[config.mk]
export PLATFORM = asap7
export DESIGN_NAME = lemming_world
export DESIGN_NICKNAME = d
export VERILOG_FILES = /design/src/rtl/lemming_world.sv
export SDC_FILE = /design/constraint.sdc
export NUM_CORES = 1
export LEC_CHECK = 0
export BUFFER_PORTS_ARGS = -buffer_cell BUFx2_ASAP7_75t_R
export CAP_MARGIN = 5
export CORE_AREA = 1 1 12 12.2
export CORNER = BC
export DETAILED_ROUTE_END_ITERATION = 12
export DIE_AREA = 0 0 13 13.2
export PLACE_DENSITY = 0.7
export SETUP_SLACK_MARGIN = 40.0
export SLEW_MARGIN = 10
export SYNTH_ARGS = -nofsm -noshare
export SYNTH_HDL_FRONTEND = slang
export SYNTH_SLANG_ARGS = --single-unit
[constraint.sdc]
# times in ps, capacitances in fF
create_clock -name clk_i -period 450 [get_ports clk_i]
set_input_delay 112.5 -clock clk_i [delete_from_list [all_inputs] [get_ports clk_i]]
set_output_delay 112.5 -clock clk_i [all_outputs]
set_load 0.5 [all_outputs]
[src/rtl/lemming_world.sv]
// Terrain environment for the Lemmings walker FSM: holds ground/wall maps, tracks
// position and level, and feeds bump/ground back to the FSM from registered state only.
module lemming_world #(
    parameter int               WIDTH       = 16,
    parameter int               POS_W       = 4,
    parameter int               START_POS   = 4,
    parameter logic [WIDTH-1:0] INIT_GROUND = 16'hFFFF,
    parameter logic [WIDTH-1:0] INIT_WALL   = 16'h0000,
    parameter int               DIG_CYCLES  = 3,
    parameter int               FALL_CYCLES = 4,
    parameter int               MAX_LEVEL   = 3
) (
    input  logic             clk_i,
    input  logic             rst_i,
    input  logic             walk_left_i,
    input  logic             walk_right_i,
    input  logic             aaah_i,
    input  logic             digging_i,
    input  logic             load_i,
    input  logic [WIDTH-1:0] load_ground_i,
    input  logic [WIDTH-1:0] load_wall_i,
    output logic             bump_left_o,
    output logic             bump_right_o,
    output logic             ground_o,
    output logic [POS_W-1:0] pos_o,
    output logic [1:0]       level_o,
    output logic             proto_err_o
);

    localparam logic [POS_W-1:0] POS_ONE   = POS_W'(1);
    localparam logic [POS_W-1:0] POS_LAST  = POS_W'(WIDTH - 1);
    localparam logic [POS_W-1:0] POS_START = POS_W'(START_POS);
    localparam logic [1:0]       LVL_MAX   = 2'(MAX_LEVEL);
    localparam logic [1:0]       DIG_LAST  = 2'(DIG_CYCLES - 1);
    localparam logic [2:0]       FALL_LAST = 3'(FALL_CYCLES - 1);

    logic [WIDTH-1:0] gmap_q, gmap_d;
    logic [WIDTH-1:0] wmap_q, wmap_d;
    logic [POS_W-1:0] pos_q, pos_d;
    logic [1:0]       level_q, level_d;
    logic [1:0]       dig_q, dig_d;
    logic [2:0]       fall_q, fall_d;
    logic             err_q, err_d;

    logic [POS_W-1:0] posLeft;
    logic [POS_W-1:0] posRight;
    logic             conflict;

    assign posLeft  = pos_q - POS_ONE;
    assign posRight = pos_q + POS_ONE;

    // Array edges read as walls; the neighbour index is only used when it is in range.
    assign bump_left_o  = (pos_q == '0)      ? 1'b1 : wmap_q[posLeft];
    assign bump_right_o = (pos_q == POS_LAST) ? 1'b1 : wmap_q[posRight];
    assign ground_o     = gmap_q[pos_q];
    assign pos_o        = pos_q;
    assign level_o      = level_q;
    assign proto_err_o  = err_q;

    assign conflict = (walk_left_i & walk_right_i) |
                      (aaah_i & (walk_left_i | walk_right_i | digging_i));

    always_comb begin
        gmap_d  = gmap_q;
        wmap_d  = wmap_q;
        pos_d   = pos_q;
        level_d = level_q;
        dig_d   = dig_q;
        fall_d  = fall_q;
        err_d   = err_q;

        if (load_i) begin
            gmap_d  = load_ground_i;
            wmap_d  = load_wall_i;
            pos_d   = POS_START;
            level_d = 2'd0;
            dig_d   = 2'd0;
            fall_d  = 3'd0;
        end else begin
            if (conflict) begin
                err_d = 1'b1;
            end

            if (!gmap_q[pos_q]) begin
                // Falling: only aaah advances the fall; anything else is a protocol slip.
                dig_d = 2'd0;
                if (aaah_i) begin
                    if (fall_q == FALL_LAST) begin
                        gmap_d[pos_q] = 1'b1;
                        level_d       = (level_q == LVL_MAX) ? LVL_MAX : level_q + 2'd1;
                        fall_d        = 3'd0;
                    end else begin
                        fall_d = fall_q + 3'd1;
                    end
                end else begin
                    err_d = 1'b1;
                end
            end else if (aaah_i) begin
                dig_d = 2'd0;
            end else if (digging_i) begin
                if (level_q == LVL_MAX) begin
                    dig_d = 2'd0;
                end else if (dig_q == DIG_LAST) begin
                    gmap_d[pos_q] = 1'b0;
                    dig_d         = 2'd0;
                end else begin
                    dig_d = dig_q + 2'd1;
                end
            end else begin
                dig_d = 2'd0;
                if (!conflict) begin
                    if (walk_left_i && !bump_left_o) begin
                        pos_d = posLeft;
                    end else if (walk_right_i && !bump_right_o) begin
                        pos_d = posRight;
                    end
                end
            end
        end
    end

    always_ff @(posedge clk_i or posedge rst_i) begin
        if (rst_i) begin
            gmap_q  <= INIT_GROUND;
            wmap_q  <= INIT_WALL;
            pos_q   <= POS_START;
            level_q <= 2'd0;
            dig_q   <= 2'd0;
            fall_q  <= 3'd0;
            err_q   <= 1'b0;
        end else begin
            gmap_q  <= gmap_d;
            wmap_q  <= wmap_d;
            pos_q   <= pos_d;
            level_q <= level_d;
            dig_q   <= dig_d;
            fall_q  <= fall_d;
            err_q   <= err_d;
        end
    end

endmodule

[asap7_excerpts/config.mk]
# Excerpt of asap7/config.mk
# A value set with ?= is a default, which the design's own settings replace.
export DONT_USE_CELLS          = *x1p*_ASAP7* *xp*_ASAP7*
export DONT_USE_CELLS          += SDF* ICG*
export IO_PLACER_H             ?= M4
export IO_PLACER_V             ?= M5
export MIN_ROUTING_LAYER       ?= M2
export MIN_CLK_ROUTING_LAYER   ?= M4
export MAX_ROUTING_LAYER       ?= M7
[asap7_excerpts/tech.lef]
# Excerpt of asap7/lef/asap7_tech_1x_201209.lef
LAYER M1
  TYPE ROUTING ;
  DIRECTION VERTICAL ;
  PITCH 0.036 ;
  WIDTH 0.018 ;
END M1
LAYER M2
  TYPE ROUTING ;
  DIRECTION HORIZONTAL ;
  WIDTH 0.018 ;
  PITCH 0.045 0.036 ;
END M2
LAYER M3
  TYPE ROUTING ;
  DIRECTION VERTICAL ;
  PITCH 0.036 ;
  WIDTH 0.018 ;
END M3
LAYER M4
  TYPE ROUTING ;
  DIRECTION HORIZONTAL ;
  PITCH 0.048 ;
  WIDTH 0.024 ;
END M4
LAYER M5
  TYPE ROUTING ;
  DIRECTION VERTICAL ;
  PITCH 0.048 ;
  WIDTH 0.024 ;
END M5
LAYER M6
  TYPE ROUTING ;
  DIRECTION HORIZONTAL ;
  PITCH 0.064 ;
  WIDTH 0.032 ;
END M6
LAYER M7
  TYPE ROUTING ;
  DIRECTION VERTICAL ;
  PITCH 0.064 ;
  WIDTH 0.032 ;
  TYPE ROUTING ;
  DIRECTION VERTICAL ;
END M7
# Excerpt of asap7/lef/asap7sc7p5t_28_R_1x_220121a.lef
SITE asap7sc7p5t
  CLASS CORE ;
  SIZE 0.054 BY 0.270 ;
END asap7sc7p5t
[asap7_excerpts/setRC.tcl]
# Excerpt of asap7/setRC.tcl
# Resistance in kohm and capacitance in fF, per um of wire. Final timing uses extracted values instead.
set_layer_rc -layer M2 -resistance 4.62311E-02 -capacitance 1.84542E-01
set_layer_rc -layer M3 -resistance 3.63251E-02 -capacitance 1.53955E-01
set_layer_rc -layer M4 -resistance 2.03083E-02 -capacitance 1.89434E-01
set_layer_rc -layer M5 -resistance 1.93005E-02 -capacitance 1.71593E-01
set_layer_rc -layer M6 -resistance 1.18619E-02 -capacitance 1.76146E-01
set_layer_rc -layer M7 -resistance 1.25311E-02 -capacitance 1.47030E-01
set_wire_rc -signal -resistance 3.23151E-02 -capacitance 1.73323E-01
set_wire_rc -clock -resistance 5.13971E-02 -capacitance 1.44549E-01
[asap7_excerpts/cells.lib]
/* Excerpt of the cell library that the flow read, with its values unchanged. Cells: for some kinds
   of gate, the type with the most total area after synthesis of run 1. Some cells of the worst
   setup path after synthesis of run 1 are included. Some of that path's arcs have their delay
   table, with only the index points near the path's slews and loads. All files have the units and
   conditions of the first. Other cells, attributes and tables are omitted. */
/* asap7/lib/NLDM/asap7sc7p5t_AO_RVT_FF_nldm_211120.lib.gz */
library (asap7sc7p5t_AO_RVT_FF_nldm_211120) {
  delay_model : table_lookup;
  capacitive_load_unit (1,ff);
  leakage_power_unit : "1pW";
  time_unit : "1ps";
  voltage_unit : "1V";
  nom_temperature : 0;
  nom_voltage : 0.77;
  operating_conditions (PVT_0P77V_0C) {
    process : 1;
    temperature : 0;
    voltage : 0.77;
  }
  cell (AO21x1_ASAP7_75t_R) {
    area : 0.08748;
    leakage_power () {
      value : 82.0151;
    }
    pin (Y) {
      direction : output;
      function : "(A1 * A2) + (B)";
      max_capacitance : 46.08;
    }
    pin (A1) {
      direction : input;
      capacitance : 0.620008;
      rise_capacitance : 0.620008;
      fall_capacitance : 0.611597;
    }
    pin (A2) {
      direction : input;
      capacitance : 0.634173;
      rise_capacitance : 0.634173;
      fall_capacitance : 0.634001;
    }
    pin (B) {
      direction : input;
      capacitance : 0.634463;
      rise_capacitance : 0.626818;
      fall_capacitance : 0.634463;
    }
  }
}
/* asap7/lib/NLDM/asap7sc7p5t_INVBUF_RVT_FF_nldm_220122.lib.gz */
library (asap7sc7p5t_INVBUF_RVT_FF_nldm_211120) {
  lu_table_template (delay_template_7x7_x1) {
    variable_1 : input_net_transition;
    variable_2 : total_output_net_capacitance;
  }
  cell (INVx2_ASAP7_75t_R) {
    area : 0.05832;
    pin (Y) {
      direction : output;
      function : "!A";
      max_capacitance : 92.16;
      timing () {
        related_pin : "A";
        timing_sense : negative_unate;
        timing_type : combinational;
        cell_fall (delay_template_7x7_x1) {
          index_1 ("20, 40, 80");
          index_2 ("1.44, 2.88");
          values ( \
            "7.02784, 9.84565", \
            "8.81972, 12.6278", \
            "10.8972, 15.9492" \
          );
        }
      }
    }
    pin (A) {
      direction : input;
      capacitance : 1.32045;
      rise_capacitance : 1.31949;
      fall_capacitance : 1.32045;
    }
  }
}
/* asap7/lib/NLDM/asap7sc7p5t_OA_RVT_FF_nldm_211120.lib.gz */
library (asap7sc7p5t_OA_RVT_FF_nldm_211120) {
  cell (OA21x2_ASAP7_75t_R) {
    area : 0.10206;
    leakage_power () {
      value : 118.393;
    }
    pin (Y) {
      direction : output;
      function : "(A1 * B) + (A2 * B)";
      max_capacitance : 92.16;
    }
    pin (A1) {
      direction : input;
      capacitance : 0.618357;
      rise_capacitance : 0.61012;
      fall_capacitance : 0.618357;
    }
    pin (A2) {
      direction : input;
      capacitance : 0.64849;
      rise_capacitance : 0.64849;
      fall_capacitance : 0.648421;
    }
    pin (B) {
      direction : input;
      capacitance : 0.636321;
      rise_capacitance : 0.636321;
      fall_capacitance : 0.629252;
    }
  }
}
/* asap7/lib/NLDM/asap7sc7p5t_SIMPLE_RVT_FF_nldm_211120.lib.gz */
library (asap7sc7p5t_SIMPLE_RVT_FF_nldm_250407) {
  lu_table_template (delay_template_7x7) {
    variable_1 : input_net_transition;
    variable_2 : total_output_net_capacitance;
  }
  cell (AND3x1_ASAP7_75t_R) {
    area : 0.08748;
    pin (Y) {
      direction : output;
      function : "(A * B * C)";
      max_capacitance : 46.08;
      timing () {
        related_pin : "A";
        timing_sense : positive_unate;
        timing_type : combinational;
        cell_fall (delay_template_7x7) {
          index_1 ("5, 10, 20");
          index_2 ("0.72, 1.44, 2.88");
          values ( \
            "10.2643, 12.181, 15.6693", \
            "11.8677, 13.7837, 17.2888", \
            "14.2767, 16.2625, 19.8274" \
          );
        }
      }
    }
    pin (A) {
      direction : input;
      capacitance : 0.653322;
      rise_capacitance : 0.652422;
      fall_capacitance : 0.653322;
    }
    pin (B) {
      direction : input;
      capacitance : 0.612447;
      rise_capacitance : 0.612447;
      fall_capacitance : 0.601276;
    }
    pin (C) {
      direction : input;
      capacitance : 0.645417;
      rise_capacitance : 0.645417;
      fall_capacitance : 0.633478;
    }
  }
  cell (NAND2x1_ASAP7_75t_R) {
    area : 0.08748;
    cell_leakage_power : 73.0228;
    leakage_power () {
      value : 73.0228;
    }
    pin (Y) {
      direction : output;
      function : "(!A) + (!B)";
      max_capacitance : 46.08;
    }
    pin (A) {
      direction : input;
      capacitance : 1.07898;
      rise_capacitance : 1.07898;
      fall_capacitance : 1.04531;
    }
    pin (B) {
      direction : input;
      capacitance : 1.08055;
      rise_capacitance : 1.07894;
      fall_capacitance : 1.08055;
    }
  }
  cell (OR5x1_ASAP7_75t_R) {
    area : 0.11664;
    pin (Y) {
      direction : output;
      function : "(A) + (B) + (C) + (D) + (E)";
      max_capacitance : 46.08;
      timing () {
        related_pin : "E";
        timing_sense : positive_unate;
        timing_type : combinational;
        cell_fall (delay_template_7x7) {
          index_1 ("10, 20, 40");
          index_2 ("0.72, 1.44");
          values ( \
            "32.3439, 35.5111", \
            "33.7983, 36.968", \
            "36.176, 39.3605" \
          );
        }
      }
    }
    pin (A) {
      direction : input;
      capacitance : 0.56734;
      rise_capacitance : 0.56734;
      fall_capacitance : 0.565436;
    }
    pin (B) {
      direction : input;
      capacitance : 0.522478;
      rise_capacitance : 0.511084;
      fall_capacitance : 0.522478;
    }
    pin (C) {
      direction : input;
      capacitance : 0.520474;
      rise_capacitance : 0.508527;
      fall_capacitance : 0.520474;
    }
    pin (D) {
      direction : input;
      capacitance : 0.52088;
      rise_capacitance : 0.508005;
      fall_capacitance : 0.52088;
    }
    pin (E) {
      direction : input;
      capacitance : 0.561649;
      rise_capacitance : 0.547954;
      fall_capacitance : 0.561649;
    }
  }
}
/* asap7/lib/NLDM/asap7sc7p5t_SEQ_RVT_FF_nldm_220123.lib */
library (asap7sc7p5t_SEQ_RVT_FF_nldm_220123) {
  lu_table_template (delay_template_7x7) {
    variable_1 : input_net_transition;
    variable_2 : total_output_net_capacitance;
  }
  cell (DFFASRHQNx1_ASAP7_75t_R) {
    area : 0.37908;
    leakage_power () {
      value : 190.671;
    }
    pin (QN) {
      direction : output;
      function : "IQN";
      max_capacitance : 46.08;
      timing () {
        related_pin : "CLK";
        timing_sense : non_unate;
        timing_type : rising_edge;
        cell_rise (delay_template_7x7) {
          index_1 ("5, 10");
          index_2 ("2.88, 5.76");
          values ( \
            "46.3054, 55.9834", \
            "47.8334, 57.5094" \
          );
        }
      }
    }
    pin (CLK) {
      direction : input;
      capacitance : 0.503152;
      rise_capacitance : 0.503152;
      fall_capacitance : 0.502958;
    }
    pin (D) {
      direction : input;
      capacitance : 0.623429;
      rise_capacitance : 0.623429;
      fall_capacitance : 0.620511;
    }
    pin (RESETN) {
      direction : input;
      capacitance : 0.802909;
      rise_capacitance : 0.802909;
      fall_capacitance : 0.800303;
    }
    pin (SETN) {
      direction : input;
      capacitance : 1.16446;
      rise_capacitance : 1.16211;
      fall_capacitance : 1.16446;
    }
    ff (IQN,IQNN) {
      clear : "!SETN";
      clocked_on : "CLK";
      next_state : "!D";
      preset : "!RESETN";
    }
  }
}
# After elaboration in Yosys (flattened, before gate mapping)
# Index checks and enable logic that the tools add are counted.
[classes]
bitwise = 8
eq_ne = 10
n_mux = 43
addsub = 5
n_reduce_logical = 18
order_cmp = 4
[ops]
columns = ["operator", "n"]
rows = [
  ["$mux W16", 8],
  ["$mux W4", 7],
  ["$mux W2", 11],
  ["$and A16 B16 Y16", 1],
  ["$not A16 Y16", 1],
  ["$or A16 B16 Y16", 1],
  ["$lt A4 B5 Y1 const B", 3],
  ["$reduce_bool A3 Y1", 5],
  ["$bmux W1 S4", 3],
  ["$mux W3", 4],
  ["$mux W1", 9],
  ["$ne A3 B3 Y1 const B", 2],
  ["$reduce_and A6 Y1", 1],
  ["$reduce_bool A2 Y1", 3],
  ["$reduce_and A5 Y1", 1],
  ["$add A2 B1 Y2 const B", 2],
  ["$add A4 B1 Y4 const B", 1],
  ["$demux W1 S4", 1],
  ["$eq A2 B2 Y1 const B", 2],
  ["$eq A4 B4 Y1 const B", 1],
  ["$ge A4 B1 Y1 const B", 1],
  ["$logic_not A4 Y1", 1],
  ["$ne A2 B1 Y1 const B", 2],
  ["$ne A2 B2 Y1 const B", 2],
  ["other kinds (9)", 15],
]
[word_totals]
reg_bits = 44
inputBits = 39
out_inout_bits = 10
word_cells = 95

# Longest topological paths before layout
# Gate-level depths: netlist of run 1.
[depth]
depth_word = 13
ltp_mapped = 11
depth_no_buf = 9

# Worst setup path after synthesis of run 1
# No wires, ideal clock.
[synth_path]
path_type = "flip-flop to output port"
from = "register pos_q[0] (netlist: pos_o[0])"
to = "output port bump_right_o"
n_path_buf = 1
arrival_ps = 180.5
stages_incl_launch_ff = 7
setup_slack_ps = 157.0
path_cell_list = "DFFASRHQNx1 INVx2 BUFx6f OA211x2 OR5x1 OA211x2 AND3x1"
[synth_via]
elab_chain_cells = 4
word_cells_on_any_way = 5
[synth_rtl]
columns = ["element", "line", "source"]
rows = [
  ["from (decl)", "39", "logic [POS_W-1:0] pos_q, pos_d;"],
  ["from (signal assigned)", "134", "pos_q <= pos_d;"],
  ["$add A4 B1 Y4", "50", "assign posRight = pos_q + POS_ONE;"],
  ["$bmux W1 S4", "54", "assign bump_right_o = (pos_q == POS_LAST) ? 1'b1 : wmap_q[posRight];"],
  ["$mux W1 (implied by the code)", "54", ""],
  ["$mux W1 (*)", "54", ""],
  ["to (decl)", "23", "output logic bump_right_o,"],
]
# Mark *: on every way between the ends. The rest lies on a longest branch, timed or not. The select of a mux whose other input is x is not followed.

# Worst setup path after layout of run 1
[layout_path]
from = "register pos_q[1] (netlist: pos_o[1])"
to = "output port ground_o"
[layout_via]
elab_chain_cells = 2
[layout_rtl]
columns = ["element", "line", "source"]
rows = [
  ["$bmux W1 S4", "55", "assign ground_o = gmap_q[pos_q];"],
  ["$mux W1 (implied by the code)", "55", ""],
  ["to (decl)", "24", "output logic ground_o,"],
]
# Every way passes these cells. The select of a mux whose other input is x is not followed.

# The excerpt's cells in the synthesized netlist of run 1
[synth_cells_by_type]
columns = ["lib_cell", "n", "total_area_um2"]
rows = [
  ["DFFASRHQNx1", 44, 16.680],
  ["NAND2x1", 53, 4.636],
  ["AO21x1", 44, 3.849],
  ["OA21x2", 35, 3.572],
  ["AND3x1", 12, 1.050],
  ["INVx2", 4, 0.233],
  ["OR5x1", 2, 0.233],
  ["other types (27)", 179, 17.175],
  ["total", 373, 47.429],
]

# Worst setup path after synthesis of run 1, arc by arc
# No wires, ideal clock.
[synth_launch]
path_type = "flip-flop to output port"
launch_clk_at_ps = 0.0
[synth_arcs]
columns = ["lib_cell", "pins", "edge_in_out", "in_slew_ps", "fanout", "load_fF", "arc_delay_ps", "t_out_ps"]
rows = [
  ["DFFASRHQNx1", "CLK -> QN", "rise -> rise", 0.0, 7, 5.03, 52.0, 52.0],
  ["INVx2", "A -> Y", "rise -> fall", 39.7, 4, 2.65, 12.0, 64.0],
  ["BUFx6f", "A -> Y", "fall -> fall", 14.9, 10, 5.60, 16.4, 80.4],
  ["OA211x2", "C -> Y", "fall -> fall", 8.3, 2, 1.12, 27.5, 107.9],
  ["OR5x1", "E -> Y", "fall -> fall", 10.5, 1, 0.44, 31.2, 139.1],
  ["OA211x2", "C -> Y", "fall -> fall", 10.0, 2, 1.89, 29.6, 168.7],
  ["AND3x1", "A -> Y", "fall -> fall", 12.4, 1, 0.50, 11.9, 180.5],
]
[synth_path_end]
arrival_ps = 180.5
t_required_ps = 337.5
setup_slack_ps = 157.0

==> qor.txt, run 1 <==
Die area: 171.6 um2
Root Driver: BUFx4
H-tree depth: 2
Synth Register Bits: 44
TritonCTS Sinks: 44
R2R cell count: 9
Maximum VDD drop: 2838 uV
Worst path required time: 338 ps
Worst Setup Start Kind: flip-flop
First-pass GRT wire length: 1.621 mm
Wire per inst: 1.882 um
Vias: 3741
Cell count after synthesis: 373
Vias in the first global route: 3406
Min-Delay Endpoint: gmap_q[0]
Die Width: 13 um
Post-DP HPWL: 750.7 um
Hold path start: gmap_q[0]
DRC: 0
Commonest non-fill, non-tap cells in the layout: NAND2x1 (53), BUFx2 (48), AO21x1 (44), DFFASRHQNx1 (44), TIEHIx1 (44)
Port Buf Inserts: 48
TritonCTS clock tree: done
Worst-path clk slew: 19 ps
Max Fclk: 2.522 GHz
Placed cell area: 53.77 um2
R2r endpoint: pos_o[3]
Yosys warns: 1
Hold crit path type: reg2reg
Flop-to-flop setup slack: 152 ps
Starting Density: 39.08%
CP arrival: 284 ps
Post-Layout Inst Area: 54.98 um2
Min cycle time layout: 396.4 ps
CP Class: reg2out
Max_slew headroom: 42.79%
Area grow syn2layout: 15.92%
Pre-CTS setup slack: 80.76 ps
Largest net degree at the start of global routing: 40
Yosys cell types: 34
Crit end category: output pin
Final net count: 498
Critical Path Slowest Stage Cell: DFFASRHQNx1
CP max FO: 32
Setup_tns: 0 ps
Boundary pin count: 49
Slew @ Worst Pin: 183.1 ps
Vias per Instance: 6.915
Static Leak: 28.75 nW
Crit path cell chain: BUFx3 > NAND2x1 > OA211x2 > AOI211x1 > OR3x1 > AND2x2 > INVx2 > BUFx2
Worst-Skew Late Latency: 43 ps
Post-route antenna net violation count: 0
Hold_ws: 41.04 ps
Diode count: 0
# setup viols final: 0
Worst Hold Depth: 1
Final hold vios: 0
Routability-driven placement congestion ratio: 0.6083
Die Ht: 13.20 um
First-pass DRT Iterations: 3
Fill cell count: 648
GRT Total Usage: 7.185%
Final period util: 88.10%
Clk_skew: 3.800 ps
Initial DRC count: 103
Core Box Area: 121.3 um2
Status: finished clean
Post-synthesis sequential area ratio: 35.17%
Worst R2R Start: pos_o[1]
Syn avg cell area: 0.1272 um2
Max Root-Sink Buffers: 2
WL final: 1.018 mm
Setup WS post-layout: 53.55 ps
Slew Limit Fails: 0
PD cells: 7291 nW/um2
GRT overflow: 0
RSZ-0062 raised after global routing: false
Commonest non-fill, non-tap cell in the layout: NAND2x1
MaxCap Viol Count: 0
Synthesized cell area: 47.43 um2
Slowest cell delay on critical path: 45 ps
Share of layout cells above drive strength 1: 34.20%
CTS buffer count: 5
# rows: 41
==> cell families after synthesis <==
| family | Yosys count | share of synthesized area (%) |
|---|---|---|
| AO/OA/AOI/OAI | 134 | 30.62 |
| AND/OR/NAND/NOR | 128 | 24.68 |
| buffers and inverters | 63 | 8.423 |
| flip-flops | 44 | 35.17 |
| XOR/XNOR | 3 | 1.014 |
| other | 1 | 0.09222 |
==> worst max-delay path, delay by kind of cell, from the launching register on <==
family | cells | cell delay, ps
AOI/OAI and AO/OA | 2 | 35
buffers and inverters | 3 | 70
DFF | 1 | 45
and+or+nand+nor | 3 | 85
==> layout make-up <==
class	count	area [um2]	area share, %
multi-input cells	265	26.71	48.58
flip-flops and latches	44	16.68	30.34
clock buffers	7	0.8602	1.565
inverters	38	1.720	3.129
repair buffers	61	4.695	8.539
well taps	82	2.391	4.349
tie cells	44	1.925	3.500
==> worst max-delay path by stage <==
stage                   from           end  slack [ps]  cells after the start
finish              pos_o[1]      ground_o          54                      8
global route        pos_o[1]      ground_o          44                      8
CTS                 pos_o[1]      ground_o          55                      8
detailed placement  pos_o[0]      ground_o          81                      7
global placement    pos_o[0]      ground_o          89                      7
floorplan           pos_o[0]  bump_right_o         157                      6
==> report_power, final <==
| group | switching (mW) | internal [mW] | leakage [nW] |
|---|---|---|---|
| logic | 0.0820 | 0.0738 | 22.9 |
| clock network | 0.0473 | 0.0467 | 0.685 |
| registers | 0.0130 | 0.138 | 5.15 |
| total | 0.142 | 0.259 | 28.8 |
==> cell usage after synthesis <==
cell type | number | area share [%]
OR2x2 | 5 | 0.92
INVx2 | 4 | 0.49
AO221x1 | 1 | 0.31
INVx1 | 34 | 3.1
BUFx12f | 1 | 0.55
AOI22x1 | 1 | 0.31
NAND3x1 | 1 | 0.34
NOR3x1 | 1 | 0.34
TIEHIx1 | 1 | 0.092
AND2x2 | 16 | 3.0
AND4x1 | 13 | 2.8
OAI21x1 | 5 | 1.2
DFFASRHQNx1 | 44 | 35
AO31x2 | 3 | 1.5
OR4x1 | 4 | 0.86
AND3x1 | 12 | 2.2
OR3x1 | 9 | 1.7
AO21x1 | 44 | 8.1
BUFx3 | 5 | 0.92
AOI21x1 | 9 | 2.2
NAND2x1 | 53 | 9.8
OA21x2 | 35 | 7.5
OA211x2 | 21 | 5.2
AOI211x1 | 5 | 1.8
XNOR2x2 | 2 | 0.68
XOR2x2 | 1 | 0.34
AO21x2 | 1 | 0.22
AO32x1 | 9 | 2.2
OR5x1 | 2 | 0.49
NOR2x1 | 11 | 2.0
BUFx4f | 1 | 0.25
BUFx2 | 16 | 2.5
NAND2x2 | 1 | 0.31
BUFx6f | 2 | 0.61
==> sequential cells by signal, indices dropped and copies added, names as in the netlist <==
| signal | flops |
|---|---|
| wmap_q | 16 |
| pos_o | 4 |
| dig_q | 2 |
| fall_q | 3 |
| proto_err_o | 1 |
| gmap_q | 16 |
| level_o | 2 |
==> timing repair <==
item | 4_1_cts | 5_1_grt
setup buffers | 4 | 0
resized for setup | 0 | 0
endpoints found under the setup margin | 1 | 0
hold buffers | 0 | 0
==> layer usage <==
layer / vias to the layer above / wire [um] / track usage, %
M1: 1428 / - / -
M2: 2068 / 380 / 17.41
M3: 219 / 503 / 14.05
M4: 26 / 108 / 2.288
M5: 0 / 24 / 1.485
M6: 0 / 0 / 0
M7: - / 0 / 0
==> through the flow <==
| step | std cells | power (mW) | utilization [%] |
|---|---|---|---|
| after global routing | 541 | 0.4141 | 45.31 |
| final | 541 | 0.4009 | 45.31 |
| after global placement | 530 | 0.3068 | 44.31 |
| after floorplan | 416 | 0.2832 | - |
| after CTS | 541 | 0.4014 | 45.31 |
| after detailed placement | 530 | 0.3081 | 44.31 |
Power figures use the tool's default switching activity.
==> run 2: changes to the inputs <==
- CORE_AREA: 1 1 12 12.2 -> 3 3 14 14.2
- DIE_AREA: 0 0 13 13.2 -> 0 0 17 17.2
- HOLD_SLACK_MARGIN: unset -> 10.0
==> qor.txt, run 2 (same netlist as run 1, synthesis figures left out) <==
Max Root-Sink Buffers: 2
Crit end category: output pin
Min-Delay Endpoint: gmap_q[8]
Area grow syn2layout: 15.55%
Worst-Skew Late Latency: 44 ps
GRT Total Usage: 4.419%
Hold crit path type: reg2reg
# rows: 40
Boundary pin count: 49
Placed cell area: 53.30 um2
MaxCap Viol Count: 0
Vias in the first global route: 3308
Largest net degree at the start of global routing: 52
DRC: 0
WL final: 1.106 mm
First-pass GRT wire length: 1.693 mm
Number of hold buffers added after cts: 0
First-pass DRT Iterations: 4
Worst path required time: 338 ps
Placed insts: 524
Die Ht: 17.20 um
Post-DP HPWL: 842.9 um
Final hold vios: 0
Worst Hold Depth: 1
Max_slew headroom: 58.83%
Slew Limit Fails: 0
Final period util: 88.62%
Core Box Area: 118.4 um2
Commonest non-fill, non-tap cell in the layout: NAND2x1
RSZ-0062 raised after global routing: false
Worst R2R Start: pos_o[0]
Initial DRC count: 71
CP Class: reg2out
Status: finished clean
Wire per inst: 2.056 um
Starting Density: 40.06%
Slew @ Worst Pin: 131.7 ps
Vias per Instance: 6.942
Die Width: 17 um
Setup WS post-layout: 51.19 ps
Diode count: 0
Final net count: 496
H-tree depth: 2
Worst Setup Start Kind: flip-flop
Clk_skew: 3.412 ps
Worst-path clk slew: 21 ps
R2R cell count: 9
CTS buffer count: 5
Share of layout cells above drive strength 1: 34.28%
GR M3 Demand/Resource: 8.047%
Root Driver: BUFx4
Hold path start: gmap_q[8]
Flop-to-flop setup slack: 125 ps
CP max FO: 18
Busiest layer in global routing: M2
TritonCTS clock tree: done
Maximum VDD drop: 2996 uV
Commonest non-fill, non-tap cells in the layout: NAND2x1 (53), BUFx2 (49), AO21x1 (44), DFFASRHQNx1 (44), TIEHIx1 (44)
Port Buf Inserts: 48
Max Fclk: 2.507 GHz
R2r endpoint: gmap_q[8]
# setup viols final: 0
Post-Layout Inst Area: 54.81 um2
Die area: 292.4 um2
TritonCTS Sinks: 44
Routability-driven placement congestion ratio: 0.5390
M4 Usage GRT: 2.482%
Setup_tns: 0 ps
GR Util M2: 9.635%
Static Leak: 28.60 nW
Hold_ws: 40.77 ps
Pre-CTS setup slack: 92.39 ps
PD cells: 7341 nW/um2
CP arrival: 286 ps
Post-route antenna net violation count: 0
Min cycle time layout: 398.8 ps
Vias: 3735
Fin cells: 538
GRT overflow: 0
[run 2: changes by cell type in the layout (fill, tap and decap cells not counted)]
cell | previous run | this run
BUFx3 | 12 | 10
BUFx8 | 2 | 0
BUFx12 | 0 | 1
BUFx2 | 48 | 49
BUFx4f | 0 | 1
BUFx6f | 1 | 0
INVx3 | 0 | 1
NOR2x1 | 11 | 10
NOR2x2 | 0 | 1
[run 2: cell type report]
class	instances	area [um2]
Timing Repair Buffer	59	4.491
Fill cell	628	63.58
Tap cell	80	2.333
Clock buffer	7	0.8165
Clock inverter	1	0.07290
Multi-Input combinational cell	265	26.77
Tie cell	44	1.925
Inverter	38	1.720
Sequential cell	44	16.68
[run 2: worst max-delay path, cell delays in order, from the launching register on]
cell,delay (ps)
DFFASRHQNx1,59
BUFx3,32
OA211x2,36
OA21x2,19
OAI21x1,17
AND2x2,37
INVx2,15
BUFx2,18
[run 2: timing repair]
action | in CTS | in global routing
setup buffers | 0 | 6
resized for setup | 0 | 3
endpoints found under the setup margin | 0 | 2
[run 2: worst max path at each step]
stage	startpoint	endpoint	slack [ps]
after floorplan	pos_o[0]	bump_right_o	157
after CTS	pos_o[1]	bump_right_o	43
after global placement	pos_o[1]	bump_right_o	97
after global routing	pos_o[1]	ground_o	40
final	pos_o[0]	ground_o	51
after detailed placement	pos_o[1]	bump_right_o	92
[run 2: power by group]
| part | leakage, nW | switching (mW) | internal [mW] |
|---|---|---|---|
| clock network | 0.701 | 0.0505 | 0.0457 |
| registers | 5.15 | 0.0168 | 0.138 |
| logic | 22.7 | 0.0777 | 0.0735 |
[run 2: metal layers]
metal | wire length [um] | vias to the layer above
M1 | - | 1425
M2 | 404 | 2064
M3 | 508 | 214
M4 | 147 | 32
M5 | 45 | 0
M6 | 0 | 0
M7 | 0 | -
[run 2: per-stage QoR]
step | power (mW) | utilization (%)
6_report | 0.4023 | 46.29
5_1_grt | 0.4163 | 46.29
4_1_cts | 0.4022 | 45.78
3_5_place_dp | 0.3074 | 45.02
3_3_place_gp | 0.3054 | 45.02
2_1_floorplan | 0.2832 | -
